==> src/rtl/zone_event_logger.sv <==
`default_nettype none
// ============================================================================
// Module   : zone_event_logger
// Brief    : Timestamps every zone-code change and queues {ts, old, new, price}
//            records in a FIFO drained over valid/ready; drops are counted.
// Revision : 1.0  initial release
// ============================================================================
module zone_event_logger #(
  parameter int TS_WIDTH = 16,
  parameter int DEPTH    = 8,
  parameter int DROP_W   = 8
) (
  input  logic                       clk,
  input  logic                       reset,
  input  logic [1:0]                 zone,
  input  logic [7:0]                 price,
  input  logic                       evt_ready,
  input  logic                       clr_overflow,
  output logic                       evt_valid,
  output logic [TS_WIDTH+11:0]       evt_data,
  output logic [$clog2(DEPTH+1)-1:0] fill,
  output logic                       overflow,
  output logic [DROP_W-1:0]          drop_count
);

  localparam int c_AW = $clog2(DEPTH);
  localparam int c_FW = $clog2(DEPTH + 1);
  localparam int c_RW = TS_WIDTH + 12;
  localparam logic [c_FW-1:0] c_FULL = c_FW'(DEPTH);

  logic [TS_WIDTH-1:0] r_ts;
  logic [1:0]          r_prev_zone;
  logic [c_RW-1:0]     r_mem [DEPTH];
  logic [c_AW-1:0]     r_wr_ptr;
  logic [c_AW-1:0]     r_rd_ptr;
  logic [c_FW-1:0]     r_fill;
  logic                r_overflow;
  logic [DROP_W-1:0]   r_drop_count;

  logic                w_event;
  logic                w_pop;
  logic                w_push;
  logic                w_drop;
  logic [c_RW-1:0]     w_record;

  assign w_event  = (zone != r_prev_zone);
  assign w_pop    = (r_fill != '0) && evt_ready;
  // A full FIFO still accepts a push when the head leaves on the same edge.
  assign w_push   = w_event && ((r_fill < c_FULL) || w_pop);
  assign w_drop   = w_event && !w_push;
  assign w_record = {r_ts, r_prev_zone, zone, price};

  always_ff @(posedge clk) begin
    if (reset) begin
      r_ts        <= '0;
      r_prev_zone <= 2'b00;
    end else begin
      r_ts        <= r_ts + TS_WIDTH'(1);
      r_prev_zone <= zone;
    end
  end

  // Storage carries no reset; emptiness is defined by the pointers and fill.
  always_ff @(posedge clk) begin
    if (!reset && w_push) begin
      r_mem[r_wr_ptr] <= w_record;
    end
  end

  always_ff @(posedge clk) begin
    if (reset) begin
      r_wr_ptr <= '0;
      r_rd_ptr <= '0;
      r_fill   <= '0;
    end else begin
      if (w_push) begin
        r_wr_ptr <= r_wr_ptr + c_AW'(1);
      end
      if (w_pop) begin
        r_rd_ptr <= r_rd_ptr + c_AW'(1);
      end
      if (w_push && !w_pop) begin
        r_fill <= r_fill + c_FW'(1);
      end else if (!w_push && w_pop) begin
        r_fill <= r_fill - c_FW'(1);
      end
    end
  end

  // A drop on the clearing edge wins, restarting the count at one.
  always_ff @(posedge clk) begin
    if (reset) begin
      r_overflow   <= 1'b0;
      r_drop_count <= '0;
    end else if (w_drop) begin
      r_overflow <= 1'b1;
      if (clr_overflow) begin
        r_drop_count <= DROP_W'(1);
      end else if (r_drop_count != '1) begin
        r_drop_count <= r_drop_count + DROP_W'(1);
      end
    end else if (clr_overflow) begin
      r_overflow   <= 1'b0;
      r_drop_count <= '0;
    end
  end

  assign evt_valid  = (r_fill != '0);
  assign evt_data   = r_mem[r_rd_ptr];
  assign fill       = r_fill;
  assign overflow   = r_overflow;
  assign drop_count = r_drop_count;

endmodule
`default_nettype wire

==> config.mk <==
export PLATFORM = asap7
export DESIGN_NAME = zone_event_logger
export DESIGN_NICKNAME = d
export VERILOG_FILES = /design/src/rtl/zone_event_logger.sv
export SDC_FILE = /design/constraint.sdc
export NUM_CORES = 1
export LEC_CHECK = 0
export ABC_AREA = 1
export BUFFER_PORTS_ARGS = -buffer_cell BUFx2_ASAP7_75t_R
export CAP_MARGIN = 15
export CORE_ASPECT_RATIO = 1.2
export CORE_MARGIN = 2
export CORE_UTILIZATION = 35
export CORNER = TC
export CTS_CLUSTER_SIZE = 40
export DETAILED_ROUTE_END_ITERATION = 12
export PLACE_DENSITY = 0.58
export RECOVER_POWER = 50
export SKIP_LAST_GASP = 1
export SYNTH_ARGS = -nofsm -noshare
export SYNTH_HDL_FRONTEND = slang
export SYNTH_SLANG_ARGS = --single-unit
==> constraint.sdc <==
# times in ps, capacitances in fF
create_clock -name clk -period 935 [get_ports clk]
set_input_delay 0 -clock clk [delete_from_list [all_inputs] [get_ports clk]]
set_output_delay 0 -clock clk [all_outputs]
set_load 2 [all_outputs]
==> results of run 1 <==
## cell type report
cell class              instances  area, um2
inverters                      61       2.76
clock inverters                 3      0.248
repair buffers                130       9.62
flip-flops and latches        264       77.0
multi-input cells            1001       93.4
well taps                     184       5.37
clock buffers                  23       6.04
fillers                      2522        322
## cell usage in the layout (no fill, tap or decap), drive strengths merged
master / instances
XOR2: 7
INV: 64
NOR3: 2
OR3: 88
XNOR2: 2
AND3: 19
AO21: 329
AOI21: 27
AND2: 33
MAJ: 1
OAI21: 51
DFFHQN: 264
NAND2: 247
NOR2: 26
OR4: 5
NAND3: 4
OA21: 160
BUF: 153
## metrics by stage
step	util, %	hold slack [ps]
after CTS	37.7	5.59
after global placement	35.6	36.5
after floorplan	-	10.8
after global routing	37.7	8.22
final	37.7	9.54
after detailed placement	35.6	36.4
## cell usage after synthesis (all sizes together)
cell,number
AND3,19
AOI21,27
NOR3,2
OAI21,51
NAND3,4
OA21,160
NAND2,247
DFFHQN,264
MAJ,1
OR4,5
XNOR2,2
INV,61
XOR2,7
OR3,88
NOR2,26
AO21,329
AND2,33
BUF,114
## report_power, final
group,switching (mW),internal (mW)
Clock,0.120,0.136
Combinational,0.253,0.315
Sequential,0.0781,0.555
Total,0.451,1.01
## worst min-delay path: stages
cell	delay [ps]
BUFx2	15
BUFx2	17
BUFx2	23
BUFx2	28
OA21x2	25
## registers in the layout (all words and copies together), names as in the netlist, named ones only
register and count:
r_mem 224, r_ts 16, drop_count 8, fill 4, r_rd_ptr 3, r_wr_ptr 3, r_prev_zone 2, overflow 1
## worst paths after layout
path	from	to	slack, ps
setup / recovery	r_prev_zone[1]	r_mem[4][20]	356
setup reg to reg	r_prev_zone[1]	r_mem[4][20]	356
hold reg to reg	r_mem[0][11]	r_mem[0][11]	53
hold / removal	zone[1]	r_mem[6][9]	10
## routing by layer
layer  vias up  share of wire (%)
M4          58                7.2
M1        4910                  -
M3         474                 51
M6           0                  0
M2        7045                 41
M5           0                1.4
M7           -                  0
## logic make-up (layout without fill, tap and decap cells)
| family | Yosys count | count (layout) |
|---|---|---|
| compound gates | 567 | 567 |
| xor+xnor | 9 | 9 |
| fa+ha+maj | 1 | 1 |
| buf+inv | 175 | 217 |
| flops | 264 | 264 |
| simple gates | 424 | 424 |
==> results.ini, run 1 <==
[setup_path]
cp.depth=6
crit_path_end_kind=flop
path_buf_inv=1
crit_path_cell_trace=XOR2x2, AOI21x1, AND3x1, NAND2x1, BUFx3, OA21x2
critical_path.top_delay_family=simple AND/OR/NAND/NOR gates
criticalPathCategory=reg -> reg
cp_slowest_cell=NAND2x1
r2r_cells=6
critPathLaunchType=flop
cpPeakStageDelay_ps=209
cp_data_required_time_ps=1005
critPathMaxFanout=41
arrival_ps=649

[synthesis]
synth_area_leaders=DFFHQNx1 (42%), AO21x1 (16%), NAND2x1 (12%)
synth_area_um2=183
synthXorXnorAreaFrac_pct=0.788
synthSimpleGateAreaFrac_pct=20.7
synth-seq-area-share_pct=42.0
synthCells=1440
syn-num-nets=1454
synth_warnings=1
synth_top_cell_area_share_pct=42.0
synth_comb_area_leader=compound AO/OA/AOI/OAI gates
synthAdderAreaFrac_pct=0.0716
synth-compound-area-share_pct=29.6
synth_seq_cells=264
synth.avg_cell_area_um2=0.127
yosysTopAreaCell=DFFHQNx1
synth_cell_types=25

[run_status]
violations=max-capacitance violations, max-slew violations
status=finished with violations

[drt]
wl_per_cell_um=2.44
drc=0
dr_total_vias=12487
drt-initial-drc-count=267
wl_m2_um=1650
ant_nets=0
wirelength_um=4070
dr_wl_m3_um=2060
routed-wl-m4_um=293
first_pass_iters=4
via_per_inst=7.50

[die]
rows=92
dieHeight_um=29.1
num_io_pins=56
dieArea_um2=724
die_x_um=24.9
coreArea_um2=516
start_util_pct=35.5

[hold_path]
min_path_type=in -> reg
hold_depth=5

[layout]
stdcell_area_um2=194
antenna_cells=0
syn2layout_area_growth_pct=6.12
nets=1488
drive_above_1_share_pct=24.6
fin_cells=1666

[cts]
cts.path.max_buffers=3
holdBufCountCts=62
insertion_delay_ps=85
postCtsSetupBuffers=0
cts.sinks=264
cts_max_level=1
clkTransAtPathRegs_ps=17
cts-resized-gates=0
cts_tree=done
clockRootBuffer=BUFx8
cts_made_buffers=16

[timing]
final_max_slew_viol_count=135
max_slew_margin_pct=-49.8
tightest_slew_ps=479
finalCritPeriodShare_pct=62.0
setup_ws_ps=356
rsz0062_at_grt=no
setup_tns_ps=0
fmax_ghz=1.73
skew_ps=7.78
min_period_ps=579
finalSetupViolCount=0
hold_violations=0

[placement]
dp.final_hpwl_um=2310
dp_cells=1578
dpl_cell_area_um2=184
dp_worst_setup_slack_ps=423
gp_congestion=0.528
io_buffers=55

[power_and_ir_drop]
p_per_area_mw_per_mm2=7500
p_total_mw=1.46
ir_drop_mv=1.85
p_leak_nw=170

[global_route]
grt_pass1_wl_um=6260
grt_util_m3_pct=14.3
grt_overflow=0
grt_max_degree=85
grt-busiest-layer=M2
grt_usage_pct=6.66
m4_usage_pct=1.41
grt_pass1_vias=11641
grt_use_m2_pct=15.4

[run]
cap_violations=1

Power figures use the tool's default switching activity.
==> run 2: changes to the inputs <==
--- a/config.mk
+++ b/config.mk
@@ -14,7 +14,7 @@
 export CORNER = TC
 export CTS_CLUSTER_SIZE = 40
 export DETAILED_ROUTE_END_ITERATION = 12
-export PLACE_DENSITY = 0.58
+export PLACE_DENSITY = 0.6
 export RECOVER_POWER = 50
 export SKIP_LAST_GASP = 1
 export SYNTH_ARGS = -nofsm -noshare
==> constraint.sdc (replaced) <==
# times in ps, capacitances in fF
create_clock -name clk -period 530 [get_ports clk]
set_input_delay 0 -clock clk [delete_from_list [all_inputs] [get_ports clk]]
set_output_delay 0 -clock clk [all_outputs]
set_load 2 [all_outputs]
==> run 2 against run 1 <==
The flow now finishes without violations. Utilization rose by 0.34 points. Combinational power rose by 78%. Clock power rose by 88%. Non-clock buffer count rose by 5. Critical path type unchanged. Largest cell class unchanged.
==> results.ini, run 2 (synthesis results as in run 1) <==
[drt]
drt-initial-drc-count=183
via_per_inst=7.53
first_pass_iters=3
ant_nets=0
wirelength_um=4070
dr_total_vias=12603
wl_per_cell_um=2.43
drc=0

[layout]
final_cell_mix=AO21x1 (329), DFFHQNx1 (262), NAND2x1 (247), OA21x2 (160), BUFx2 (121)
final_common_cell=AO21x1
largest_reg_flops=224
final_util_pct=38.0
syn2layout_area_growth_pct=7.07
nets=1493
fin_cells=1673
fillers=2454
antenna_cells=0
drive_above_1_share_pct=25.1
regMostFlops=r_mem

[global_route]
grt_usage_pct=6.65
grt_pass1_vias=11598
grt_pass1_wl_um=6280
grt_max_degree=113
grt_overflow=0

[timing]
finalCritPeriodShare_pct=89.0
tightest_slew_ps=318
min_period_ps=472
rsz0062_at_grt=no
fmax_ghz=2.12
finalSetupViolCount=0
hold_violations=0
setup_tns_ps=0
skew_ps=9.75
max_slew_margin_pct=0.725
final_max_slew_viol_count=0

[cts]
clockRootBuffer=BUFx8
cts_made_buffers=16
clkTransAtPathRegs_ps=20
cts_max_level=1
insertion_delay_ps=87
cts_tree=done
cts.sinks=264
cts.path.max_buffers=3

[setup_path]
cp_data_required_time_ps=600
r2r_cells=7
arrival_ps=541
critPathLaunchType=flop
crit_path_end_kind=flop
criticalPathCategory=reg -> reg
critPathMaxFanout=20

[placement]
dp.final_hpwl_um=2350
gp_congestion=0.536
dp_cells=1583
io_buffers=55

[power_and_ir_drop]
p_leak_nw=173
p_per_area_mw_per_mm2=13300
ir_drop_mv=3.06

[die]
coreArea_um2=516
start_util_pct=35.5
dieArea_um2=724
num_io_pins=56
rows=92
die_x_um=24.9
dieHeight_um=29.1

[hold_path]
min_path_type=in -> reg
hold_depth=5

[run]
cap_violations=0

[run_status]
status=completed

==> run 2: cell types whose count changed in the layout (fill, tap and decap cells not counted), moves of 2 or more <==
cell and change:
BUFx10 +2, BUFx6f +3, INVx2 +2, INVx3 -2
==> run 2: report_power, final <==
group | internal [mW] | total, mW | switching, mW | leakage (nW)
Clock | 0.264 | 0.481 | 0.217 | 10.6
Combinational | 0.555 | 1.01 | 0.451 | 104
Sequential | 0.979 | 1.12 | 0.137 | 59.0
Total | 1.80 | 2.60 | 0.806 | 173
==> run 2: cell type report <==
cell class	count	area, um2	share of cell area, %
clock buffers	25	6.59	3.36
clock inverters	3	0.539	0.275
inverters	61	2.74	1.40
multi-input cells	1001	93.5	47.6
flip-flops and latches	264	77.0	39.2
well taps	184	5.37	2.73
repair buffers	135	10.5	5.34
==> run 2: layer usage <==
metal,GRT usage [%],up-vias,routed length (um)
M7,0,-,0
M6,0,0,0
M5,1.02,0,66
M4,1.34,60,282
M3,14.4,525,2060
M2,15.2,7096,1660
M1,-,4922,-
==> run 2: worst paths after layout <==
path	start	slack, ps	to
worst max-delay path	r_prev_zone[1]	58	r_mem[2][9]
worst min register to register	r_mem[0][10]	53	r_mem[0][10]
worst max register to register	r_prev_zone[1]	58	r_mem[2][9]
worst min-delay path	zone[0]	9	r_mem[6][8]
==> run 2: repair_timing <==
item                      in CTS  in global routing
hold endpoints to repair     108                  0
setup buffers                  0                  0
gates resized for setup        0                  0
hold buffers                  62                  0
==> run 2: through the flow <==
stage / power [mW] / cell area [um2] / hold slack, ps / setup slack (ps)
2_1_floorplan: 1.99 / 183 / 10.8 / 221
3_3_place_gp: 2.13 / 185 / 36.3 / 126
3_5_place_dp: 2.13 / 185 / 36.6 / 124
4_1_cts: 2.62 / 197 / 4.50 / 108
5_1_grt: 2.69 / 196 / 5.44 / 45.2
6_report: 2.60 / 196 / 8.65 / 58.2
==> run 2: critical path, stage by stage, from the launching register on <==
cell and delay [ps]:
DFFHQNx1 90, XOR2x2 49, AOI21x1 31, AND3x4 49, NAND2x1 83, BUFx3 68
OA21x2 36, BUFx2 17
